File: src/rtl/branch_pkg.sv
// Shared decode constants, branch kinds and the BHT counter update rule
// for the branch resolution unit.
package branch_pkg;

   localparam logic [6:0] OP_BRANCH = 7'b1100011;
   localparam logic [6:0] OP_JAL    = 7'b1101111;
   localparam logic [6:0] OP_JALR   = 7'b1100111;

   localparam logic [2:0] F3_BEQ  = 3'b000;
   localparam logic [2:0] F3_BNE  = 3'b001;
   localparam logic [2:0] F3_BLT  = 3'b100;
   localparam logic [2:0] F3_BGE  = 3'b101;
   localparam logic [2:0] F3_BLTU = 3'b110;
   localparam logic [2:0] F3_BGEU = 3'b111;

   typedef enum logic [1:0] {
      KIND_OTHER  = 2'b00,
      KIND_BRANCH = 2'b01,
      KIND_JAL    = 2'b10,
      KIND_JALR   = 2'b11
   } br_kind_e;

   // Two-bit saturating counter step: 11 is strongly taken, 00 strongly not-taken.
   function automatic logic [1:0] sat_update(input logic [1:0] cnt, input logic taken);
      logic [1:0] nxt;
      if (taken) begin
         if (cnt == 2'b11) nxt = cnt;
         else              nxt = cnt + 2'b01;
      end else begin
         if (cnt == 2'b00) nxt = cnt;
         else              nxt = cnt - 2'b01;
      end
      return nxt;
   endfunction

endpackage

File: src/rtl/branch_unit_if.sv
// Resolution bundle between decode/register-read (master) and the branch
// unit (slave): instruction operands in, resolved control-flow result out.
interface branch_unit_if
   import branch_pkg::*;
#(
   parameter int XLEN = 32
);
   logic            in_valid;
   logic [6:0]      in_opcode;
   logic [2:0]      in_funct3;
   logic [XLEN-1:0] in_pc;
   logic [XLEN-1:0] in_imm;
   logic [XLEN-1:0] rs1_data;
   logic [XLEN-1:0] rs2_data;
   logic            in_pred_taken;
   logic [XLEN-1:0] in_pred_target;

   logic            out_valid;
   logic            br_en;
   logic            redirect;
   logic [XLEN-1:0] redirect_pc;
   logic [XLEN-1:0] link_data;
   logic            misalign;
   logic            illegal;

   modport master (
      output in_valid, in_opcode, in_funct3, in_pc, in_imm, rs1_data, rs2_data,
             in_pred_taken, in_pred_target,
      input  out_valid, br_en, redirect, redirect_pc, link_data, misalign, illegal
   );

   modport slave (
      input  in_valid, in_opcode, in_funct3, in_pc, in_imm, rs1_data, rs2_data,
             in_pred_taken, in_pred_target,
      output out_valid, br_en, redirect, redirect_pc, link_data, misalign, illegal
   );

endinterface

File: src/rtl/branch_bht.sv
// Branch history table: array of 2-bit saturating counters with a
// combinational read port for fetch and a clocked training port.
module branch_bht
   import branch_pkg::*;
#(
   parameter int         IDX_W = 6,
   parameter logic [1:0] INIT  = 2'b01
) (
   input  logic             clk,
   input  logic             rst,
   input  logic             wr_en,
   input  logic [IDX_W-1:0] wr_idx,
   input  logic             wr_taken,
   input  logic [IDX_W-1:0] rd_idx,
   output logic             rd_taken
);

   localparam int DEPTH = 1 << IDX_W;

   logic [1:0] cnt_r [DEPTH];

   // Counter storage: reset loads every entry, training steps one entry per edge.
   always_ff @(posedge clk) begin
      if (rst) begin
         for (int i = 0; i < DEPTH; i++) begin
            cnt_r[i] <= INIT;
         end
      end else if (wr_en) begin
         cnt_r[wr_idx] <= sat_update(cnt_r[wr_idx], wr_taken);
      end else begin
         cnt_r[wr_idx] <= cnt_r[wr_idx];
      end
   end

   // A same-index write lands at the edge, so the read still shows the old counter.
   assign rd_taken = cnt_r[rd_idx][1];

endmodule

File: src/rtl/branch_unit.sv
// Single-stage branch/jump resolution: compare, target, mispredict redirect,
// link value, and training of the branch history table.
module branch_unit
   import branch_pkg::*;
#(
   parameter int         XLEN      = 32,
   parameter int         BHT_IDX_W = 6,
   parameter logic [1:0] BHT_INIT  = 2'b01
) (
   input  logic            clk,
   input  logic            rst,
   input  logic            stall,
   input  logic [XLEN-1:0] lookup_pc,
   output logic            lookup_taken,
   branch_unit_if.slave    bus
);

   localparam logic [XLEN-1:0] PC_STEP = XLEN'(32'd4);

   br_kind_e        kind_s;
   logic            accept_s;
   logic            cond_s;
   logic            legal_f3_s;
   logic            taken_s;
   logic            illegal_s;
   logic            misalign_s;
   logic            redirect_s;
   logic [XLEN-1:0] pc_plus4_s;
   logic [XLEN-1:0] jalr_sum_s;
   logic [XLEN-1:0] target_s;
   logic [XLEN-1:0] next_pc_s;
   logic [XLEN-1:0] link_s;
   logic            bht_wr_en_s;
   logic            unused_lookup_s;

   logic            out_valid_r;
   logic            br_en_r;
   logic            redirect_r;
   logic [XLEN-1:0] redirect_pc_r;
   logic [XLEN-1:0] link_data_r;
   logic            misalign_r;
   logic            illegal_r;

   // Anything presented while a redirect is outstanding is wrong-path.
   assign accept_s = bus.in_valid & ~stall & ~redirect_r;

   // Opcode decode into the resolution kind.
   always_comb begin
      kind_s = KIND_OTHER;
      case (bus.in_opcode)
         OP_BRANCH: kind_s = KIND_BRANCH;
         OP_JAL:    kind_s = KIND_JAL;
         OP_JALR:   kind_s = KIND_JALR;
         default:   kind_s = KIND_OTHER;
      endcase
   end

   // Branch condition evaluation; the two unused funct3 codes are flagged illegal.
   always_comb begin
      cond_s     = 1'b0;
      legal_f3_s = 1'b1;
      case (bus.in_funct3)
         F3_BEQ:  cond_s = (bus.rs1_data == bus.rs2_data);
         F3_BNE:  cond_s = (bus.rs1_data != bus.rs2_data);
         F3_BLT:  cond_s = ($signed(bus.rs1_data) <  $signed(bus.rs2_data));
         F3_BGE:  cond_s = ($signed(bus.rs1_data) >= $signed(bus.rs2_data));
         F3_BLTU: cond_s = (bus.rs1_data <  bus.rs2_data);
         F3_BGEU: cond_s = (bus.rs1_data >= bus.rs2_data);
         default: begin
            cond_s     = 1'b0;
            legal_f3_s = 1'b0;
         end
      endcase
   end

   assign pc_plus4_s = bus.in_pc + PC_STEP;
   assign jalr_sum_s = bus.rs1_data + bus.in_imm;

   // Target, outcome and link value per instruction kind; all sums wrap at XLEN.
   always_comb begin
      target_s  = bus.in_pc + bus.in_imm;
      taken_s   = 1'b0;
      illegal_s = 1'b0;
      link_s    = {XLEN{1'b0}};
      case (kind_s)
         KIND_BRANCH: begin
            taken_s   = cond_s & legal_f3_s;
            illegal_s = ~legal_f3_s;
         end
         KIND_JAL: begin
            taken_s = 1'b1;
            link_s  = pc_plus4_s;
         end
         KIND_JALR: begin
            target_s = {jalr_sum_s[XLEN-1:1], 1'b0};
            taken_s  = 1'b1;
            link_s   = pc_plus4_s;
         end
         default: begin
            target_s = pc_plus4_s;
            taken_s  = 1'b0;
         end
      endcase
   end

   // A misaligned taken target goes to the trap path, so fetch is not redirected.
   always_comb begin
      next_pc_s  = taken_s ? target_s : pc_plus4_s;
      misalign_s = taken_s & target_s[1];
      if (misalign_s | illegal_s) begin
         redirect_s = 1'b0;
      end else begin
         redirect_s = (taken_s != bus.in_pred_taken) |
                      (taken_s & (target_s != bus.in_pred_target));
      end
   end

   // Result stage: reset wins, stall freezes, an empty slot emits a clean bubble.
   always_ff @(posedge clk) begin
      if (rst) begin
         out_valid_r   <= 1'b0;
         br_en_r       <= 1'b0;
         redirect_r    <= 1'b0;
         redirect_pc_r <= {XLEN{1'b0}};
         link_data_r   <= {XLEN{1'b0}};
         misalign_r    <= 1'b0;
         illegal_r     <= 1'b0;
      end else if (stall) begin
         out_valid_r   <= out_valid_r;
         br_en_r       <= br_en_r;
         redirect_r    <= redirect_r;
         redirect_pc_r <= redirect_pc_r;
         link_data_r   <= link_data_r;
         misalign_r    <= misalign_r;
         illegal_r     <= illegal_r;
      end else if (accept_s) begin
         out_valid_r   <= 1'b1;
         br_en_r       <= taken_s;
         redirect_r    <= redirect_s;
         redirect_pc_r <= next_pc_s;
         link_data_r   <= link_s;
         misalign_r    <= misalign_s;
         illegal_r     <= illegal_s;
      end else begin
         out_valid_r   <= 1'b0;
         br_en_r       <= 1'b0;
         redirect_r    <= 1'b0;
         redirect_pc_r <= {XLEN{1'b0}};
         link_data_r   <= {XLEN{1'b0}};
         misalign_r    <= 1'b0;
         illegal_r     <= 1'b0;
      end
   end

   assign bus.out_valid   = out_valid_r;
   assign bus.br_en       = br_en_r;
   assign bus.redirect    = redirect_r;
   assign bus.redirect_pc = redirect_pc_r;
   assign bus.link_data   = link_data_r;
   assign bus.misalign    = misalign_r;
   assign bus.illegal     = illegal_r;

   // Only accepted conditional branches with a legal compare train the table.
   assign bht_wr_en_s = accept_s & (kind_s == KIND_BRANCH) & legal_f3_s;

   branch_bht #(
      .IDX_W (BHT_IDX_W),
      .INIT  (BHT_INIT)
   ) u_bht (
      .clk      (clk),
      .rst      (rst),
      .wr_en    (bht_wr_en_s),
      .wr_idx   (bus.in_pc[BHT_IDX_W+1:2]),
      .wr_taken (taken_s),
      .rd_idx   (lookup_pc[BHT_IDX_W+1:2]),
      .rd_taken (lookup_taken)
   );

   assign unused_lookup_s = ^{lookup_pc[XLEN-1:BHT_IDX_W+2], lookup_pc[1:0]};

endmodule

File: src/flat_wrapper.sv
// flat-port wrapper written by rule: the top's interface ports become plain ports
module branch_unit_flat import branch_pkg::*;
#(
   parameter int         XLEN      = 32,
   parameter int         BHT_IDX_W = 6,
   parameter logic [1:0] BHT_INIT  = 2'b01
)
  (clk, rst, stall, lookup_pc, lookup_taken, bus_in_valid, bus_in_opcode, bus_in_funct3, bus_in_pc, bus_in_imm, bus_rs1_data, bus_rs2_data, bus_in_pred_taken, bus_in_pred_target, bus_out_valid, bus_br_en, bus_redirect, bus_redirect_pc, bus_link_data, bus_misalign, bus_illegal);
  branch_unit_if #(.XLEN(XLEN)) bus_i ();
  input  logic clk;
  input  logic rst;
  input  logic stall;
  input  logic [XLEN-1:0] lookup_pc;
  output logic lookup_taken;
  input wire logic [$bits(bus_i.in_valid)-1:0] bus_in_valid;
  input wire logic [$bits(bus_i.in_opcode)-1:0] bus_in_opcode;
  input wire logic [$bits(bus_i.in_funct3)-1:0] bus_in_funct3;
  input wire logic [$bits(bus_i.in_pc)-1:0] bus_in_pc;
  input wire logic [$bits(bus_i.in_imm)-1:0] bus_in_imm;
  input wire logic [$bits(bus_i.rs1_data)-1:0] bus_rs1_data;
  input wire logic [$bits(bus_i.rs2_data)-1:0] bus_rs2_data;
  input wire logic [$bits(bus_i.in_pred_taken)-1:0] bus_in_pred_taken;
  input wire logic [$bits(bus_i.in_pred_target)-1:0] bus_in_pred_target;
  output wire logic [$bits(bus_i.out_valid)-1:0] bus_out_valid;
  output wire logic [$bits(bus_i.br_en)-1:0] bus_br_en;
  output wire logic [$bits(bus_i.redirect)-1:0] bus_redirect;
  output wire logic [$bits(bus_i.redirect_pc)-1:0] bus_redirect_pc;
  output wire logic [$bits(bus_i.link_data)-1:0] bus_link_data;
  output wire logic [$bits(bus_i.misalign)-1:0] bus_misalign;
  output wire logic [$bits(bus_i.illegal)-1:0] bus_illegal;
  assign bus_i.in_valid = bus_in_valid;
  assign bus_i.in_opcode = bus_in_opcode;
  assign bus_i.in_funct3 = bus_in_funct3;
  assign bus_i.in_pc = bus_in_pc;
  assign bus_i.in_imm = bus_in_imm;
  assign bus_i.rs1_data = bus_rs1_data;
  assign bus_i.rs2_data = bus_rs2_data;
  assign bus_i.in_pred_taken = bus_in_pred_taken;
  assign bus_i.in_pred_target = bus_in_pred_target;
  assign bus_out_valid = bus_i.out_valid;
  assign bus_br_en = bus_i.br_en;
  assign bus_redirect = bus_i.redirect;
  assign bus_redirect_pc = bus_i.redirect_pc;
  assign bus_link_data = bus_i.link_data;
  assign bus_misalign = bus_i.misalign;
  assign bus_illegal = bus_i.illegal;
  branch_unit #(.XLEN(XLEN), .BHT_IDX_W(BHT_IDX_W), .BHT_INIT(BHT_INIT)) u_core (.clk(clk), .rst(rst), .stall(stall), .lookup_pc(lookup_pc), .lookup_taken(lookup_taken), .bus(bus_i));
endmodule
File: config.mk
export PLATFORM = asap7
export DESIGN_NAME = branch_unit_flat
export DESIGN_NICKNAME = d
export VERILOG_FILES = /design/src/rtl/branch_pkg.sv /design/src/rtl/branch_unit_if.sv /design/src/rtl/branch_bht.sv /design/src/rtl/branch_unit.sv /design/src/flat_wrapper.sv
export SDC_FILE = /design/constraint.sdc
export NUM_CORES = 1
export LEC_CHECK = 0
export BUFFER_PORTS_ARGS = -buffer_cell BUFx4_ASAP7_75t_R
export CORE_ASPECT_RATIO = 0.6
export CORE_MARGIN = 0.75
export CORE_UTILIZATION = 65
export CORNER = TC
export DETAILED_ROUTE_END_ITERATION = 6
export MAX_ROUTING_LAYER = M5
export PLACE_DENSITY = 0.89
export SLEW_MARGIN = 20
export SYNTH_ARGS = -nofsm -noshare
export SYNTH_HDL_FRONTEND = slang
export SYNTH_HIERARCHICAL = 1
export SYNTH_MINIMUM_KEEP_SIZE = 0
export SYNTH_SLANG_ARGS = --single-unit
File: constraint.sdc
# times in ps, capacitances in fF
create_clock -name clk -period 761 [get_ports clk]
set_input_delay 0 -clock clk [delete_from_list [all_inputs] [get_ports clk]]
set_output_delay 0 -clock clk [all_outputs]
set_load 1 [all_outputs]
==> results.toml <==
[run_status]
status = "completed"

[routing]
ant_nets = 0
drcViolationCount = 0
vias_per_cell = 8.99
routed-wl-m4_mm = 1.88
drt-m2-wl_mm = 2.67
drtIter0Drc = 753
drt-pass1-iter-count = 6
num_vias = 24284
routedWlPerCell_microns = 2.97
m3WireLength_mm = 3.27
top_layer_used = "M5"
wl_mm = 8.02

[cells_and_area]
nets = 2749
areaGrowthSynthToFinish_pct = 11.4
mostFrequentLayoutCell = "BUFx4"
multi_input_area_sq_um = 199
ff_latch_area_sq_um = 57.4
final_cell_mix = "BUFx4, NAND2x1, DFFHQNx1"
n_fill_cell = 1979
drive_above_1_share_pct = 46.0
num_antenna_cells = 0

[synth]
syn-instance-count = 2367
yosysWarningCount = 34
synth_ff_type = "DFFHQNx1"
yosysSeqAreaShare_pct = 20.6
synth_nets = 2576
ys_types = 54
synthTopCellsByArea = "DFFHQNx1, NAND2x1, AND2x2"
ys_seq_elements = 197
synth_top_area_share_pct = 20.6
syn_area_sq_um = 279
yosysTopAreaCell = "DFFHQNx1"
syn_area_per_cell_sq_um = 0.118
async_flop_share_pct = 0

[clock_network]
postCtsSetupRepairBufs = 0
holdBufCountCts = 52
clk_pin_slew_ps = 23
cts_resized = 0
clockBufferDepth = 2
cts_tree = "done"
cts_root_buf = "BUFx8"
h-tree-depth = 4
numCtsBuffers = 17
clock_latency_ps = 89
cts.sinks = 197

[floorplan]
start_util_pct = 65.6
fp.dieH_microns = 17.5
core_area_sq_um = 425
pin_count = 277
die_area_sq_um = 495
die_x_microns = 28.2
rows = 59

[hold_path]
hold_path.startpoint = "bus_in_pc[17]"
whs_path_depth = 5
min_path_type = "input pin to flip-flop"
min_to = "u_core/bus.link_data[17]$_SDFFE_PP0N_"

[pwr]
seqPwrFrac_pct = 32.8
swShare_pct = 34.1
p_switching_uw = 332
p_leak_nw = 287
power.share.clock_pct = 34.3
ir_drop_mv = 2.40
power_uw = 972
p_comb_share_pct = 33.0
power.density_nw_per_um2 = 3130
internal-power_uw = 640

[sta]
skew_ps = 14.5
fin_crit_sh_pct = 71.9
fin_crit_ps = 547
drv_slew = 0
slew_headroom_pct = 32.2
rsz0062_at_grt = "no"
worst_pin_slew_ps = 217
fmax_mhz = 1830
setup_tns_ps = 0
setup_viol = 0
hold_violations = 0

[grt]
grt_max_degree = 71
grt_pass1_wl_mm = 11.7
grt_use_total_pct = 24.5
gr-total-overflow = 0
grt_pass1_vias = 20924

[placed_design]
gp_congestion = 0.802
dpl.hpwl_mm = 6.10
numPortBuffers = 250

[critical_path]
r2r_start = "u_core/u_bht/cnt_r[19][1]$_SDFFCE_PN0P_"
worstSetupPathType = "input pin to flip-flop"
end_kind = "flip-flop"
worstPathMaxFanout = 64
reg2reg_slack_ps = 294
critPathLaunchType = "input pin"
critPathRequiredTime_ps = 823
r2r-end = "u_core/u_bht/cnt_r[29][1]$_SDFFCE_PN0P_"
reg2reg_depth = 10
cp.arrival_ps = 609

[job]
maxCapViolCount = 0
==> critical path, cell delays in order <==
cell,delay [ps]
BUFx4,27
XOR2x2,30
AO221x1,32
OR4x1,48
OR5x1,54
AO31x2,27
OAI21x1,33
AND4x1,38
OR5x1,26
OAI21x1,14
INVx2,19
BUFx3,45
INVx1,16
AO21x1,24
AOI21x1,12
BUFx3,82
OA21x2,50
==> cell usage after synthesis (4+ instances only) <==
| cell type | number |
|---|---|
| AO22x1 | 14 |
| OA222x2 | 4 |
| AO21x1 | 163 |
| AOI22x1 | 13 |
| AO221x1 | 31 |
| AO21x2 | 20 |
| DFFHQNx1 | 197 |
| OA31x2 | 11 |
| BUFx6f | 11 |
| OAI22x1 | 29 |
| NAND3x1 | 7 |
| BUFx2 | 141 |
| NOR2x1 | 44 |
| OA21x2 | 109 |
| OR5x1 | 7 |
| AND4x1 | 40 |
| BUFx3 | 11 |
| AOI21x1 | 25 |
| OA211x2 | 85 |
| MAJx2 | 59 |
| OAI21x1 | 75 |
| OR4x1 | 40 |
| AND3x1 | 77 |
| AO211x2 | 7 |
| OR3x1 | 149 |
| NAND2x1 | 203 |
| XOR2x2 | 103 |
| AOI211x1 | 6 |
| INVx1 | 196 |
| OR2x2 | 92 |
| AND2x2 | 194 |
| OA221x2 | 4 |
| AND5x1 | 6 |
| XNOR2x2 | 68 |
| AOI221x1 | 5 |
| OA22x2 | 30 |
| BUFx4f | 4 |
| AO32x1 | 43 |
| AO31x2 | 19 |
==> power groups by stage <==
stage          Sequential (mW)  Combinational [mW]  Clock [mW]
2_1_floorplan            0.328               0.245           0
3_3_place_gp             0.329               0.303           0
3_5_place_dp             0.329               0.307           0
4_1_cts                  0.319               0.312       0.331
5_1_grt                  0.318               0.327       0.340
6_report                 0.318               0.320       0.333
==> layout make-up <==
cell class                      instances  area share [%]
Multi-Input combinational cell       1804            64.2
Clock buffer                           18            1.75
Inverter                              199            2.83
Tap cell                              148            1.39
Clock inverter                         14            1.33
Timing Repair Buffer                  321            10.0
Sequential cell                       197            18.5
==> per-layer routing <==
layer	vias to the layer above	GRT usage, %
M2	12625	45.4
M6	0	-
M1	8691	-
M5	0	2.88
M4	295	13.1
M7	-	-
M3	2673	31.7
==> registers in the layout, summed over array words and instances, names as in the netlist <==
| register | count |
|---|---|
| u_core/bus.misalign | 1 |
| u_core/u_bht/cnt_r | 128 |
| u_core/bus.link_data | 32 |
| u_core/bus.illegal | 1 |
| u_core/bus.out_valid | 1 |
| u_core/bus.br_en | 1 |
| u_core/bus.redirect | 1 |
| u_core/bus.redirect_pc | 32 |
==> per-stage QoR <==
step | worst slack (ps) | hold slack, ps | instances | instance area [sq um] | utilization, %
after floorplan | 234 | 17.0 | 2367 | 279 | -
after global placement | 150 | 61.7 | 2611 | 296 | 69.8
after detailed placement | 148 | 61.4 | 2611 | 296 | 69.8
after CTS | 230 | 0.290 | 2695 | 310 | 72.9
after global routing | 208 | 0.0313 | 2701 | 310 | 73.0
final | 214 | 0.980 | 2701 | 310 | 73.0
==> worst max path at each step <==
| stage | from | to | slack [ps] |
|---|---|---|---|
| after detailed placement | bus_rs1_data[28] | u_core/u_bht/cnt_r[30][1]$_SDFFCE_PN0P_ | 148 |
| after floorplan | bus_rs1_data[25] | u_core/u_bht/cnt_r[53][0]$_SDFFCE_PN1P_ | 234 |
| final | bus_rs1_data[28] | u_core/u_bht/cnt_r[29][1]$_SDFFCE_PN0P_ | 214 |
| after CTS | bus_rs1_data[28] | u_core/u_bht/cnt_r[31][1]$_SDFFCE_PN0P_ | 230 |
| after global routing | bus_rs1_data[28] | u_core/u_bht/cnt_r[29][1]$_SDFFCE_PN0P_ | 208 |
| after global placement | bus_rs1_data[28] | u_core/u_bht/cnt_r[30][1]$_SDFFCE_PN0P_ | 150 |
==> cell families (layout without fill, tap and decap cells) <==
logic type	after synthesis	after routing	synth area share, %
adder cells (fa/ha/maj)	61	61	2.92
AO/OA/AOI/OAI	696	696	30.0
XOR/XNOR	175	175	10.1
flip-flops	197	197	20.6
AND/OR/NAND/NOR	872	872	28.5
buffers and inverters	366	552	7.92
Power figures use the tool's default switching activity.
